===== src/rtl/cs_sequencer_pkg.sv =====
// Shared encodings for the ARC control-store address sequencer:
// microword condition codes, sequencer states and fixed control-store addresses.
package cs_sequencer_pkg;

  localparam int CS_ADDR_W = 11;
  localparam int COND_W    = 3;

  localparam logic [COND_W-1:0] COND_NEXT   = 3'b000;
  localparam logic [COND_W-1:0] COND_N      = 3'b001;
  localparam logic [COND_W-1:0] COND_Z      = 3'b010;
  localparam logic [COND_W-1:0] COND_V      = 3'b011;
  localparam logic [COND_W-1:0] COND_C      = 3'b100;
  localparam logic [COND_W-1:0] COND_IR13   = 3'b101;
  localparam logic [COND_W-1:0] COND_JUMP   = 3'b110;
  localparam logic [COND_W-1:0] COND_DECODE = 3'b111;

  typedef enum logic {
    ST_RUN     = 1'b0,
    ST_MEMWAIT = 1'b1
  } state_e;

  localparam logic [CS_ADDR_W-1:0] CS_FETCH  = 11'd0;
  localparam logic [CS_ADDR_W-1:0] CS_DECODE = 11'd1;

  // Decode entry point: op and op3 select a 4-word slot in the upper half of the store.
  function automatic logic [CS_ADDR_W-1:0] decode_addr(input logic [31:0] ir);
    return {1'b1, ir[31:30], ir[24:19], 2'b00};
  endfunction

endpackage


===== src/rtl/cs_branch_select.sv =====
// Combinational next-address mux: CSAR+1, microword jump target, or IR decode address.
module cs_branch_select
  import cs_sequencer_pkg::*;
#(
  parameter int DATAWIDTH_JUMPADDRESS = 11,
  parameter int DATAWIDTH_CONDITION   = 3,
  parameter int DATAWIDTH_IR          = 32
) (
  input  logic [DATAWIDTH_CONDITION-1:0]   condition,
  input  logic                             flag_n,
  input  logic                             flag_z,
  input  logic                             flag_v,
  input  logic                             flag_c,
  input  logic [DATAWIDTH_IR-1:0]          ir,
  input  logic [DATAWIDTH_JUMPADDRESS-1:0] jump_address,
  input  logic [DATAWIDTH_JUMPADDRESS-1:0] csar,
  output logic [DATAWIDTH_JUMPADDRESS-1:0] next_address
);

  localparam logic [DATAWIDTH_JUMPADDRESS-1:0] ADDR_ONE = 1;

  logic take_jump;

  // NOTE: every output of this block gets a default first, so no path leaves it unassigned and no latch is inferred.
  always_comb begin
    take_jump    = 1'b0;
    next_address = csar + ADDR_ONE;
    unique case (condition)
      COND_N:    take_jump = flag_n;
      COND_Z:    take_jump = flag_z;
      COND_V:    take_jump = flag_v;
      COND_C:    take_jump = flag_c;
      COND_IR13: take_jump = ir[13];
      COND_JUMP: take_jump = 1'b1;
      COND_DECODE: next_address = decode_addr(ir);
      default:   take_jump = 1'b0;
    endcase
    if (take_jump) next_address = jump_address;
  end

endmodule


===== src/rtl/cs_address_sequencer.sv =====
// ARC micro-sequencer: owns the CSAR, selects the next microaddress each cycle and
// holds the microprogram while a main-memory access is outstanding.
module cs_address_sequencer
  import cs_sequencer_pkg::*;
#(
  parameter int DATAWIDTH_JUMPADDRESS = 11,
  parameter int DATAWIDTH_CONDITION   = 3,
  parameter int DATAWIDTH_IR          = 32
) (
  input  logic                             CS_ADDRESS_SEQUENCER_CLOCK_50,
  input  logic                             CS_ADDRESS_SEQUENCER_ResetInHigh_In,
  input  logic [DATAWIDTH_CONDITION-1:0]   CS_ADDRESS_SEQUENCER_Condition_InBus,
  input  logic [DATAWIDTH_JUMPADDRESS-1:0] CS_ADDRESS_SEQUENCER_JumpAddress_InBus,
  input  logic                             CS_ADDRESS_SEQUENCER_RD_In,
  input  logic                             CS_ADDRESS_SEQUENCER_WR_In,
  input  logic                             CS_ADDRESS_SEQUENCER_MemDone_In,
  input  logic [DATAWIDTH_IR-1:0]          CS_ADDRESS_SEQUENCER_IR_InBus,
  input  logic                             CS_ADDRESS_SEQUENCER_FlagN_In,
  input  logic                             CS_ADDRESS_SEQUENCER_FlagZ_In,
  input  logic                             CS_ADDRESS_SEQUENCER_FlagV_In,
  input  logic                             CS_ADDRESS_SEQUENCER_FlagC_In,
  output logic [DATAWIDTH_JUMPADDRESS-1:0] CS_ADDRESS_SEQUENCER_CSAddress_OutBus,
  output logic                             CS_ADDRESS_SEQUENCER_Stall_Out
);

  state_e                           state_q, state_d;
  logic [DATAWIDTH_JUMPADDRESS-1:0] csar_q, csar_d;
  logic [DATAWIDTH_JUMPADDRESS-1:0] next_address;
  logic                             mem_req;
  logic                             stall;

  cs_branch_select #(
    .DATAWIDTH_JUMPADDRESS(DATAWIDTH_JUMPADDRESS),
    .DATAWIDTH_CONDITION  (DATAWIDTH_CONDITION),
    .DATAWIDTH_IR         (DATAWIDTH_IR)
  ) u_branch_select (
    .condition   (CS_ADDRESS_SEQUENCER_Condition_InBus),
    .flag_n      (CS_ADDRESS_SEQUENCER_FlagN_In),
    .flag_z      (CS_ADDRESS_SEQUENCER_FlagZ_In),
    .flag_v      (CS_ADDRESS_SEQUENCER_FlagV_In),
    .flag_c      (CS_ADDRESS_SEQUENCER_FlagC_In),
    .ir          (CS_ADDRESS_SEQUENCER_IR_InBus),
    .jump_address(CS_ADDRESS_SEQUENCER_JumpAddress_InBus),
    .csar        (csar_q),
    .next_address(next_address)
  );

  assign mem_req = CS_ADDRESS_SEQUENCER_RD_In | CS_ADDRESS_SEQUENCER_WR_In;

  always_comb begin
    state_d = state_q;
    csar_d  = csar_q;
    stall   = 1'b0;
    unique case (state_q)
      ST_RUN: begin
        if (mem_req && !CS_ADDRESS_SEQUENCER_MemDone_In) begin
          state_d = ST_MEMWAIT;
          stall   = 1'b1;
        end else begin
          csar_d = next_address;
        end
      end
      ST_MEMWAIT: begin
        // The request may be dropped while waiting; only completion releases the hold.
        if (CS_ADDRESS_SEQUENCER_MemDone_In) begin
          csar_d  = next_address;
          state_d = ST_RUN;
        end else begin
          stall = 1'b1;
        end
      end
      default: state_d = ST_RUN;
    endcase
  end

  // NOTE: state registers use non-blocking assignments so every flop samples pre-edge values.
  always_ff @(posedge CS_ADDRESS_SEQUENCER_CLOCK_50) begin
    if (CS_ADDRESS_SEQUENCER_ResetInHigh_In) begin
      state_q <= ST_RUN;
      csar_q  <= CS_FETCH;
    end else begin
      state_q <= state_d;
      csar_q  <= csar_d;
    end
  end

  assign CS_ADDRESS_SEQUENCER_CSAddress_OutBus = csar_q;
  // Reset overrides any pending access, so no stall is reported while it is held.
  assign CS_ADDRESS_SEQUENCER_Stall_Out = stall & ~CS_ADDRESS_SEQUENCER_ResetInHigh_In;

endmodule


===== config.mk =====
export PLATFORM = asap7
export DESIGN_NAME = cs_address_sequencer
export DESIGN_NICKNAME = d
export VERILOG_FILES = /design/src/rtl/cs_sequencer_pkg.sv /design/src/rtl/cs_branch_select.sv /design/src/rtl/cs_address_sequencer.sv
export SDC_FILE = /design/constraint.sdc
export NUM_CORES = 1
export LEC_CHECK = 0
export ABC_AREA = 1
export BUFFER_PORTS_ARGS = -buffer_cell BUFx2_ASAP7_75t_R
export CORE_UTILIZATION = 25
export CORNER = TC
export CTS_BUF_LIST = BUFx2_ASAP7_75t_R BUFx4_ASAP7_75t_R BUFx8_ASAP7_75t_R
export CTS_CLUSTER_SIZE = 14
export DETAILED_ROUTE_END_ITERATION = 12
export PLACE_DENSITY_LB_ADDON = 0.2
export SETUP_SLACK_MARGIN = 15.0
export SYNTH_ARGS = -nofsm -noshare
export SYNTH_HDL_FRONTEND = slang
export SYNTH_SLANG_ARGS = --single-unit

===== constraint.sdc =====
# times in ps, capacitances in fF
create_clock -name CS_ADDRESS_SEQUENCER_CLOCK_50 -period 420 [get_ports CS_ADDRESS_SEQUENCER_CLOCK_50]
set_input_delay 42 -clock CS_ADDRESS_SEQUENCER_CLOCK_50 [delete_from_list [all_inputs] [get_ports CS_ADDRESS_SEQUENCER_CLOCK_50]]
set_output_delay 42 -clock CS_ADDRESS_SEQUENCER_CLOCK_50 [all_outputs]
set_load 2 [all_outputs]

## After elaboration in Yosys (flattened, before gate mapping)

Cells that the tools add are included.

| operators by class | value |
|---|---|
| multiplexer cells | 9 |
| equality and inequality tests | 9 |
| add/subtract/negate cells | 1 |
| bitwise gates (word level) | 4 |
| reductions and logical operators | 3 |

Operators by type and width:

| kind | count |
|---|---|
| $mux 11 | 4 |
| $pmux 11 s2 | 1 |
| $eq 3x3->1 const B | 4 |
| $add 11x1->11 const B | 1 |
| $eq 3x2->1 const B | 2 |
| $pmux 1 s6 | 1 |
| $ne 2x2->1 const B | 2 |
| $eq 3x1->1 const B | 1 |
| $mux 1 | 2 |
| $not 1->1 | 2 |
| $pmux 1 s2 | 1 |
| $reduce_and 2->1 | 1 |
| $and 1x1->1 | 1 |
| $logic_and 1x1->1 | 1 |
| $logic_not 1->1 | 1 |
| $or 1x1->1 | 1 |

| storage, ports and cells | value |
|---|---|
| logic and storage cells | 28 |
| bits in registers | 12 |
| bits of input ports | 55 |
| output and inout bits | 12 |

## Depth between registers and ports, before layout

Gate-level depths: netlist (run 1).

| logic depth | value |
|---|---|
| depth in word-level cells | 5 |
| depth in mapped cells | 9 |
| gate-level depth less buffers | 8 |

## By module

Synthesis (run 1) repeated with hierarchy kept, for this count alone.

| second synthesis, totals | value |
|---|---|
| cell total of the unflattened synthesis | 160 |
| area, all modules | 19.173 µm² |

By module, submodules not included:

| module | cells each | area each (µm²) | sequential area each (µm²) | instances |
|---|---|---|---|---|
| cs_branch_select | 96 | 10.133 | 0.000 | 1 |
| cs_address_sequencer | 64 | 9.040 | 3.499 | 1 |

## Worst setup path before layout (run 1)

OpenSTA, ideal clock, no wires.

| path | value |
|---|---|
| path kind | flip-flop to flip-flop |
| from | reg csar_q[0] (netlist: CS_ADDRESS_SEQUENCER_CSAddress_OutBus[0]) |
| to | reg csar_q[6] (netlist: CS_ADDRESS_SEQUENCER_CSAddress_OutBus[6]) |
| setup slack | 194.2 ps |
| buffers on the path | 0 |
| required time | 399.4 ps |
| stages on the path, launching flop included | 8 |
| arrival | 205.3 ps |
| library setup time | 20.6 ps |
| period minus slack after synthesis | 225.8 ps |
| cells stage by stage | DFFHQNx1 > NOR2x1 > NAND2x2 > NOR2x1 > AND2x2 > OAI21x1 > NAND2x1 > AOI21x1 |

| on the way | value |
|---|---|
| cells in the longest elaborated chain, start to end | 5 |
| elaborated cells between the ends (all ways) | 6 |
| those cells by class | 1 x add/sub; 5 x mux |

Ends and longest elaborated chain:

| item | RTL line | RTL |
|---|---|---|
| start: declaration | cs_address_sequencer.sv:27 | `logic [DATAWIDTH_JUMPADDRESS-1:0] csar_q, csar_d;` |
| start signal: assignment | cs_address_sequencer.sv:83 | `csar_q <= csar_d;` |
| $add 11x1->11 (*) | cs_branch_select.sv:27 | `next_address = csar + ADDR_ONE;` |
| $mux 11 (*) | cs_branch_select.sv:28 | `unique case (condition)` |
| $mux 11 (*) | cs_branch_select.sv:38 | `if (take_jump) next_address = jump_address;` |
| $mux 11, on equally long branches | cs_address_sequencer.sv:65, cs_address_sequencer.sv:56 |  |
| $pmux 11 s2 (*) | cs_address_sequencer.sv:54 | `unique case (state_q)` |

Mark *: on every way between the ends. The rest lies on a longest branch, timed or not. The select of a mux whose other input is x is not followed.
A chain may end at the register's enable or synchronous reset.

## Worst setup path after layout (run 1)

| path | value |
|---|---|
| from | reg state_q |
| to | out CS_ADDRESS_SEQUENCER_Stall_Out |

| on the way | value |
|---|---|
| cells in the longest elaborated chain, start to end | 3 |

Ends and longest elaborated chain:

| item | RTL line | RTL |
|---|---|---|
| start: declaration | cs_address_sequencer.sv:26 | `state_e state_q, state_d;` |
| start signal: assignment | cs_address_sequencer.sv:82 | `state_q <= state_d;` |
| $not 1->1 | -- |  |
| $pmux 1 s2 (*) | cs_address_sequencer.sv:54 |  |
| $and 1x1->1 (*) | cs_address_sequencer.sv:89 | `assign CS_ADDRESS_SEQUENCER_Stall_Out = stall & ~CS_ADDRESS_SEQUENCER_ResetInHigh_In;` |
| end: declaration | cs_address_sequencer.sv:23 | `output logic CS_ADDRESS_SEQUENCER_Stall_Out` |

Mark *: on every way between the ends. The rest lies on a longest branch, timed or not.

==> out/qor.txt, run 1 <==
# nets final = 256
maximum vdd ir drop = 0.991 mV
Die X = 10.4 um
Clock transition at path regs = 26 ps
M4 WL = 25 um
first drt pass iteration count = 3
Total Wirelength = 367 um
Highest Clock Rate = 3.97 GHz
Mapped Area = 17.7 um^2
internal power = 0.0726 mW
worst-path maximum fanout = 10
drt drc = 0
Final ANT Viol Nets = 0
P&R area growth vs syn = 25.7%
# setup viols final = 0
Post-DP Area = 21.8 um^2
TritonCTS buffer count = 3
CP Data Arrival Time = 210 ps
MaxCap Viol Count = 0
commonest non-fill, non-tap cell in the layout = BUFx2
DR iter-0 viols = 15
post-DP HPWL = 312 um
sequential area share after synthesis = 0.198
RSZ-0062 raised after global routing = no
Core ar. = 67.8 um^2
fin area = 22.2 um^2
Clock power frac = 0.237
Vias = 1,341
P_leak = 16.2 nW
ant diodes = 0
RePlAce Congestion = 0.501
unique cell type count in the Yosys netlist = 19
Hold Path Class = in2reg
Net Count, Synth = 215
Reg-to-Reg Start = CS_ADDRESS_SEQUENCER_CSAddress_OutBus[0]
io pins = 67
die area = 108 um^2
worst slew pin tran = 117 ps
Seq pwr share = 0.357
CP required = 378 ps
Post-CTS Setup Inserts = 0
Overall Global Routing Usage = 0.0442
Synth top area share = 0.218
outcome = complete, no violations
Final period util = 0.600
Worst-Skew Late Latency = 42 ps
Hold Fails Final Rpt = 0
Worst Setup Start Kind = flip-flop
Logic pwr share = 0.406
Routed WL per cell = 1.41 um
Max Transition Viols Final = 0
via-per-instance ratio = 5.16
htree depth = 1
R2R setup slack = 179 ps
most frequent cells in the layout = BUFx2 (46), AOI21x1 (33), NOR2x1 (26)
vias in the first global route = 1,436
Setup TNS = 0 ps
Syn Area/Cell = 0.110 um^2
wl on M2 = 158 um
hold path depth = 3
synthesized instance count = 160
Yosys top cell by area = AOI21x1
Hold-fix buffers, CTS = 0
die span in y = 10.4 um
FF-to-FF End = CS_ADDRESS_SEQUENCER_CSAddress_OutBus[6]
routed wl M3 = 154 um
Initial Utilization = 0.260
largest net degree at the start of global routing = 17
Worst Skew = 3.90 ps
first-pass GRT wire length = 612 um
CP Capture Type = primary output
FP Rows = 30
CTS tree = done
Net Sw Frac = 0.372
GRT overflow = 0
Hold Startpoint = CS_ADDRESS_SEQUENCER_JumpAddress_InBus[3]
Root Buffer = BUFx2
Crit Path Category = reg2out
worst reg-to-reg path cell count = 7
Final min period = 252 ps
main area contributors after synthesis = AOI21x1 (22%), DFFHQNx1 (20%), NOR2x1 (13%), OAI21x1 (11%), NAND2x1 (7.4%)
share of cells above drive strength 1 = 0.325
warnings from Yosys = 1
synthesized flop and latch total = 12
post-CTS resize count = 0
PortBufs = 43
switching power = 0.0431 mW
WHS Endpoint = CS_ADDRESS_SEQUENCER_CSAddress_OutBus[3]
clock sink count = 12
Pwr per Cell Area = 5210 nW/um^2
CTS Buffer Depth = 2
relative slew slack = 0.634
Filler cells = 374
-- synthesized netlist by cell type --
cell	n
NOR2x2	1
BUFx6f	3
DFFHQNx1	12
AO21x1	11
XNOR2x2	1
XOR2x2	2
NAND3x1	1
NAND2x2	4
BUFx2	3
AOI21x1	33
NAND2x1	15
INVx4	2
NOR2x1	26
OA21x2	1
INVx1	21
BUFx3	2
AND2x2	5
OAI21x1	16
INVx2	1
-- power groups by stage --
stage | sequential [mW] | combinational (mW) | clock (mW)
after floorplan | 0.0423 | 0.0373 | 0
after global placement | 0.0427 | 0.0476 | 0
after detailed placement | 0.0427 | 0.0478 | 0
after CTS | 0.0413 | 0.0479 | 0.0281
after global routing | 0.0416 | 0.0499 | 0.0289
final | 0.0413 | 0.0470 | 0.0274
-- cell families after synthesis --
kind of cell           share of synthesized area
AO/OA/AOI/OAI                              0.384
AND/OR/NAND/NOR                            0.278
buffers and inverters                      0.112
flip-flops                                 0.198
XOR/XNOR                                  0.0273
-- worst max-delay path by stage --
stage	start	to	slack [ps]	depth (start not counted)
after floorplan	CS_ADDRESS_SEQUENCER_CSAddress_OutBus[0]	CS_ADDRESS_SEQUENCER_CSAddress_OutBus[6]	194	7
after global placement	CS_ADDRESS_SEQUENCER_Condition_InBus[0]	CS_ADDRESS_SEQUENCER_CSAddress_OutBus[8]	160	7
after detailed placement	CS_ADDRESS_SEQUENCER_Condition_InBus[0]	CS_ADDRESS_SEQUENCER_CSAddress_OutBus[1]	158	7
after CTS	state_q	CS_ADDRESS_SEQUENCER_Stall_Out	164	3
after global routing	state_q	CS_ADDRESS_SEQUENCER_Stall_Out	157	3
final	state_q	CS_ADDRESS_SEQUENCER_Stall_Out	168	3
-- sequential cells by signal, summed over array words and instances, names as in the netlist --
| register | count |
|---|---|
| CS_ADDRESS_SEQUENCER_CSAddress_OutBus | 11 |
| state_q | 1 |
-- critical path: stages, from the launching register on --
cell      delay [ps]
DFFHQNx1          55
AOI21x1           47
AND2x2            41
BUFx2             24
-- layer usage --
metal,up-vias,track usage,part of all wire
M2,673,0.0969,0.43
M5,0,0.0284,0.079
M6,0,0,0
M7,-,0,0
M4,24,0.0155,0.068
M1,589,-,-
M3,55,0.0778,0.42
-- final cells by class --
type	instances	area (um^2)	share of cell area
Sequential cell	12	3.50	0.158
Clock buffer	4	0.394	0.0177
Multi-Input combinational cell	116	12.2	0.549
Inverter	24	1.15	0.0519
Tap cell	60	1.75	0.0788
Timing Repair Buffer	44	3.22	0.145
-- metrics by stage --
step | power (mW) | worst slack (ps) | hold WS, ps | util | std cells
6_report | 0.116 | 168 | 18.9 | 0.327 | 260
5_1_grt | 0.120 | 157 | 17.2 | 0.327 | 260
4_1_cts | 0.117 | 164 | 17.0 | 0.327 | 260
3_5_place_dp | 0.0904 | 158 | 68.9 | 0.322 | 256
3_3_place_gp | 0.0903 | 160 | 68.9 | 0.322 | 256
2_1_floorplan | 0.0796 | 194 | 49.9 | - | 160
Note: power is estimated with default switching activity, not from simulation.
==> run 2, diff against run 1 <==
==> constraint.sdc (replaced) <==
# times in ps, capacitances in fF
create_clock -name CS_ADDRESS_SEQUENCER_CLOCK_50 -period 260 [get_ports CS_ADDRESS_SEQUENCER_CLOCK_50]
set_input_delay 26 -clock CS_ADDRESS_SEQUENCER_CLOCK_50 [delete_from_list [all_inputs] [get_ports CS_ADDRESS_SEQUENCER_CLOCK_50]]
set_output_delay 26 -clock CS_ADDRESS_SEQUENCER_CLOCK_50 [all_outputs]
set_load 2 [all_outputs]
==> out/qor.txt, run 2 (same netlist as run 1, synthesis figures left out) <==
Final ANT Viol Nets = 0 (unchanged)
Seq pwr share = 0.348 (-0.009)
Post-DP Area = 22.1 um^2 (+1.6%)
P_leak = 16.7 nW (+2.9%)
CTS Buffer Depth = 2 (unchanged)
RePlAce Congestion = 0.503 (+0.46%)
ant diodes = 0 (unchanged)
CTS tree = done
Root Buffer = BUFx2
relative slew slack = 0.732 (+0.0984)
Pwr per Cell Area = 8400 nW/um^2 (+61%)
worst-path maximum fanout = 9 (-1)
placed cell count = 260 (+1.6%)
Initial Utilization = 0.260 (unchanged)
Hold-fix buffers, CTS = 0 (unchanged)
Hold Path Class = in2reg
fin util = 0.332 (+0.00516)
vias in the first global route = 1,452 (+1.1%)
largest net degree at the start of global routing = 17 (unchanged)
Crit Path Category = reg2out
# nets final = 260 (+1.6%)
# setup viols final = 0 (unchanged)
Clock power frac = 0.234 (-0.003)
Setup TNS = 0 ps (unchanged)
Worst Skew = 3.02 ps (-0.887 ps)
CP Capture Type = primary output
via-per-instance ratio = 5.13 (-0.63%)
worst path cell trace = AOI21x1 -> AND2x2 -> BUFx2
GRT overflow = 0 (unchanged)
Worst Setup Start Kind = flip-flop
total chip power = 0.189 mW (+64%)
Largest register FFs = 11 (unchanged)
crit path buf inv count = 1 (unchanged)
post-CTS resize count = 0 (unchanged)
commonest non-fill, non-tap cell in the layout = BUFx2
Clock transition at path regs = 25 ps (about the same)
Total Wirelength = 371 um (+1.1%)
htree depth = 1 (unchanged)
Highest Clock Rate = 4.29 GHz
Max Transition Viols Final = 0 (unchanged)
RSZ-0062 raised after global routing = no
Logic pwr share = 0.418 (+0.012)
CP Data Arrival Time = 207 ps (-3 ps)
die span in y = 10.4 um (unchanged)
Overall Global Routing Usage = 0.0442 (-0.0000650)
MaxCap Viol Count = 0 (unchanged)
worst slew pin tran = 85.6 ps (-31.5 ps)
Critical Path Max Stage Delay = 55 ps (about the same)
FP Rows = 30 (unchanged)
Net Sw Frac = 0.369 (-0.00301)
drt drc = 0 (unchanged)
Final min period = 233 ps
Hold Startpoint = CS_ADDRESS_SEQUENCER_JumpAddress_InBus[3]
fin area = 22.5 um^2 (+1.6%)
DR iter-0 viols = 20 (+5)
first drt pass iteration count = 3 (unchanged)
CP required = 234 ps (-144 ps)
outcome = complete, no violations
Final period util = 0.897
Hold Fails Final Rpt = 0 (unchanged)
Die X = 10.4 um (unchanged)
internal power = 0.119 mW (+65%)
Post-CTS Setup Inserts = 0 (unchanged)
maximum vdd ir drop = 1.50 mV (+51%)
TritonCTS buffer count = 3 (unchanged)
clock sink count = 12 (unchanged)
P&R area growth vs syn = 27.7%
post-DP HPWL = 315 um (+0.99%)
switching power = 0.0699 mW (+62%)
first-pass GRT wire length = 613 um (+0.16%)
io pins = 67 (unchanged)
Routed WL per cell = 1.41 um (-0.44%)
CP max-delay cell = DFFHQNx1
Reg-to-Reg Start = CS_ADDRESS_SEQUENCER_CSAddress_OutBus[1]
PortBufs = 43 (unchanged)
Crit path max-delay family = flip-flops
share of cells above drive strength 1 = 0.338 (+0.0132)
final cell count without fillers = 264 (+1.5%)
Core ar. = 67.8 um^2 (unchanged)
most frequent cells in the layout = BUFx2 (46), AOI21x1 (33), NOR2x1 (26)
Vias = 1,353 (+0.89%)
Worst-Skew Late Latency = 42 ps (about the same)
worst setup path start = state_q
die area = 108 um^2 (unchanged)
==> run 2: area by class of cell <==
type	count	area, um^2
Fill cell	370	45.3
Sequential cell	12	3.50
Timing Repair Buffer	48	3.57
Multi-Input combinational cell	116	12.2
Tap cell	60	1.75
Clock buffer	4	0.394
Inverter	24	1.15
==> run 2: metrics by stage <==
step	setup slack (ps)	hold slack, ps
6_report	26.9	3.49
3_5_place_dp	25.2	52.9
4_1_cts	24.9	1.77
2_1_floorplan	34.2	33.9
5_1_grt	15.1	2.22
3_3_place_gp	26.6	52.8
==> run 2: tightest hold or removal path, delay by kind of cell <==
kind | cells | cell delay [ps]
AND/OR/NAND/NOR | 1 | 11
AO/OA/AOI/OAI | 1 | 9
buffers and inverters | 1 | 15
==> run 2: path summary, 6_finish.rpt <==
| check | end | slack (ps) | cells past startpoint |
|---|---|---|---|
| setup / recovery | CS_ADDRESS_SEQUENCER_Stall_Out | 27 | 3 |
| setup reg to reg | CS_ADDRESS_SEQUENCER_CSAddress_OutBus[6] | 38 | 7 |
| hold / removal | CS_ADDRESS_SEQUENCER_CSAddress_OutBus[3] | 3 | 3 |
| hold reg to reg | CS_ADDRESS_SEQUENCER_CSAddress_OutBus[7] | 71 | 2 |
==> run 2: power groups by stage <==
stage                     Clock (mW)  Sequential (mW)  Combinational (mW)
after detailed placement           0           0.0682              0.0804
after floorplan                    0           0.0683              0.0603
after global placement             0           0.0682              0.0803
after CTS                     0.0456           0.0660              0.0805
final                         0.0442           0.0659              0.0792
after global routing          0.0468           0.0664              0.0839
==> run 2: layer usage <==
layer	track usage	wire, um	up-vias
M7	0	0	-
M6	0	0	0
M5	0.0288	28	0
M4	0.0137	27	24
M3	0.0795	156	59
M2	0.0959	159	673
M1	-	-	597
==> run 3, diff against run 2 <==
--- a/config.mk
+++ b/config.mk
@@ -12,6 +12,7 @@
 export CTS_BUF_LIST = BUFx2_ASAP7_75t_R BUFx4_ASAP7_75t_R BUFx8_ASAP7_75t_R
 export CTS_CLUSTER_SIZE = 14
 export DETAILED_ROUTE_END_ITERATION = 12
+export MAX_ROUTING_LAYER = M5
 export PLACE_DENSITY_LB_ADDON = 0.2
 export SETUP_SLACK_MARGIN = 15.0
 export SYNTH_ARGS = -nofsm -noshare
==> out/qor.txt, run 3 (same netlist as run 1, synthesis figures left out) <==
Final min period = 233 ps (+0.00910 ps)
MaxCap Viol Count = 0 (unchanged)
Final period util = 0.897 (about the same)
worst setup path start = state_q
Final ANT Viol Nets = 0 (unchanged)
CP Capture Type = primary output
Die X = 10.4 um (unchanged)
Largest register FFs = 11 (unchanged)
first-pass GRT wire length = 616 um (+0.49%)
Hold Fails Final Rpt = 0 (unchanged)
fin util = 0.332 (unchanged)
Core ar. = 67.8 um^2 (unchanged)
CTS tree = done
fin area = 22.5 um^2 (unchanged)
io pins = 67 (unchanged)
Worst-Skew Late Latency = 42 ps (about the same)
worst reg-to-reg path cell count = 7 (unchanged)
worst-path maximum fanout = 9 (unchanged)
via-per-instance ratio = 5.14 (+0.37%)
register area = 3.50 um^2 (unchanged)
total chip power = 0.190 mW (+0.29%)
# setup viols final = 0 (unchanged)
CP required = 234 ps (about the same)
post-DP HPWL = 315 um (unchanged)
largest net degree at the start of global routing = 17 (unchanged)
top routing layer in use = M5
wl on M2 = 166 um (+4.4%)
share of cells above drive strength 1 = 0.338 (unchanged)
Worst Setup Start Kind = flip-flop
Vias = 1,358 (+0.37%)
# nets final = 260 (unchanged)
TritonCTS buffer count = 3 (unchanged)
Initial Utilization = 0.260 (unchanged)
relative slew slack = 0.735 (+0.00257)
Filler cells = 370 (unchanged)
GRT overflow = 0 (unchanged)
htree depth = 1 (unchanged)
commonest non-fill, non-tap cell in the layout = BUFx2
area of the multi-input gates = 12.2 um^2 (unchanged)
Max Transition Viols Final = 0 (unchanged)
Reg-to-Reg Start = CS_ADDRESS_SEQUENCER_CSAddress_OutBus[1]
Setup TNS = 0 ps (unchanged)
Hold-fix buffers, CTS = 0 (unchanged)
hold path depth = 3 (unchanged)
FP Rows = 30 (unchanged)
Crit Path Category = reg2out
Hold Path Class = in2reg
Root Buffer = BUFx2
most frequent cells in the layout = BUFx2 (46), AOI21x1 (33), NOR2x1 (26)
RSZ-0062 raised after global routing = no
Hold Startpoint = CS_ADDRESS_SEQUENCER_JumpAddress_InBus[3]
M4 WL = 19 um (-30%)
ant diodes = 0 (unchanged)
P_leak = 16.7 nW (unchanged)
routed wl M3 = 161 um (+3.2%)
first drt pass iteration count = 2 (-1)
outcome = complete, no violations
PortBufs = 43 (unchanged)
vias in the first global route = 1,441 (-0.76%)
Worst Skew = 3.09 ps (+0.0733 ps)
P&R area growth vs syn = 27.7% (unchanged)
maximum vdd ir drop = 1.51 mV (+0.43%)
CTS Buffer Depth = 2 (unchanged)
Total Wirelength = 373 um (+0.54%)
CP Data Arrival Time = 207 ps (about the same)
Post-DP Area = 22.1 um^2 (unchanged)
Critical Path Max Stage Delay = 56 ps (about the same)
post-CTS resize count = 0 (unchanged)
Overall Global Routing Usage = 0.0575 (+0.0133)
Pwr per Cell Area = 8430 nW/um^2 (+0.29%)
Highest Clock Rate = 4.29 GHz (about the same)
worst path cell trace = AOI21x1 -> AND2x2 -> BUFx2
die area = 108 um^2 (unchanged)
R2R setup slack = 38 ps (about the same)
Post-CTS Setup Inserts = 0 (unchanged)
worst slew pin tran = 84.8 ps (-0.823 ps)
DR iter-0 viols = 24 (+20%)
die span in y = 10.4 um (unchanged)
CP max-delay cell = DFFHQNx1
Routed WL per cell = 1.41 um (+0.54%)
clock sink count = 12 (unchanged)
drt drc = 0 (unchanged)
Clock transition at path regs = 26 ps (about the same)
RePlAce Congestion = 0.531 (+5.5%)
run 3: final cells by class:
cell class | instances | area share
Tap cell | 60 | 0.0776
Inverter | 24 | 0.0511
Timing Repair Buffer | 48 | 0.158
Clock buffer | 4 | 0.0175
Sequential cell | 12 | 0.155
Multi-Input combinational cell | 116 | 0.540
run 3: worst max-delay path, delay by kind of cell, from the launching register on:
kind	cells	cell delay, ps
flops	1	56
compound gates	1	44
simple gates	1	40
buf+inv	1	23
run 3: per-stage QoR:
step / hold slack, ps / instances / setup slack (ps)
2_1_floorplan: 33.9 / 160 / 34.2
3_3_place_gp: 52.8 / 260 / 26.5
3_5_place_dp: 52.9 / 260 / 25.1
4_1_cts: 1.76 / 264 / 24.9
5_1_grt: 2.22 / 264 / 15.1
6_report: 2.75 / 264 / 26.9
run 3: where the power goes:
group / switching (mW) / internal, mW / leakage [nW]
Clock: 0.0201 / 0.0246 / 0.443
Sequential: 0.00479 / 0.0611 / 2.72
Combinational: 0.0456 / 0.0336 / 13.5
Total: 0.0705 / 0.119 / 16.7
run 3: per-layer routing:
metal  vias to the layer above  global-route usage
M7                           -                   -
M6                           0                   -
M5                           0              0.0265
M4                          24             0.00850
M3                          57              0.0813
M2                         680               0.101
M1                         597                   -
run 3: final timing paths:
path	endpoint
worst min-delay path	CS_ADDRESS_SEQUENCER_CSAddress_OutBus[3]
worst max-delay path	CS_ADDRESS_SEQUENCER_Stall_Out
worst max register to register	CS_ADDRESS_SEQUENCER_CSAddress_OutBus[6]
worst min register to register	CS_ADDRESS_SEQUENCER_CSAddress_OutBus[7]
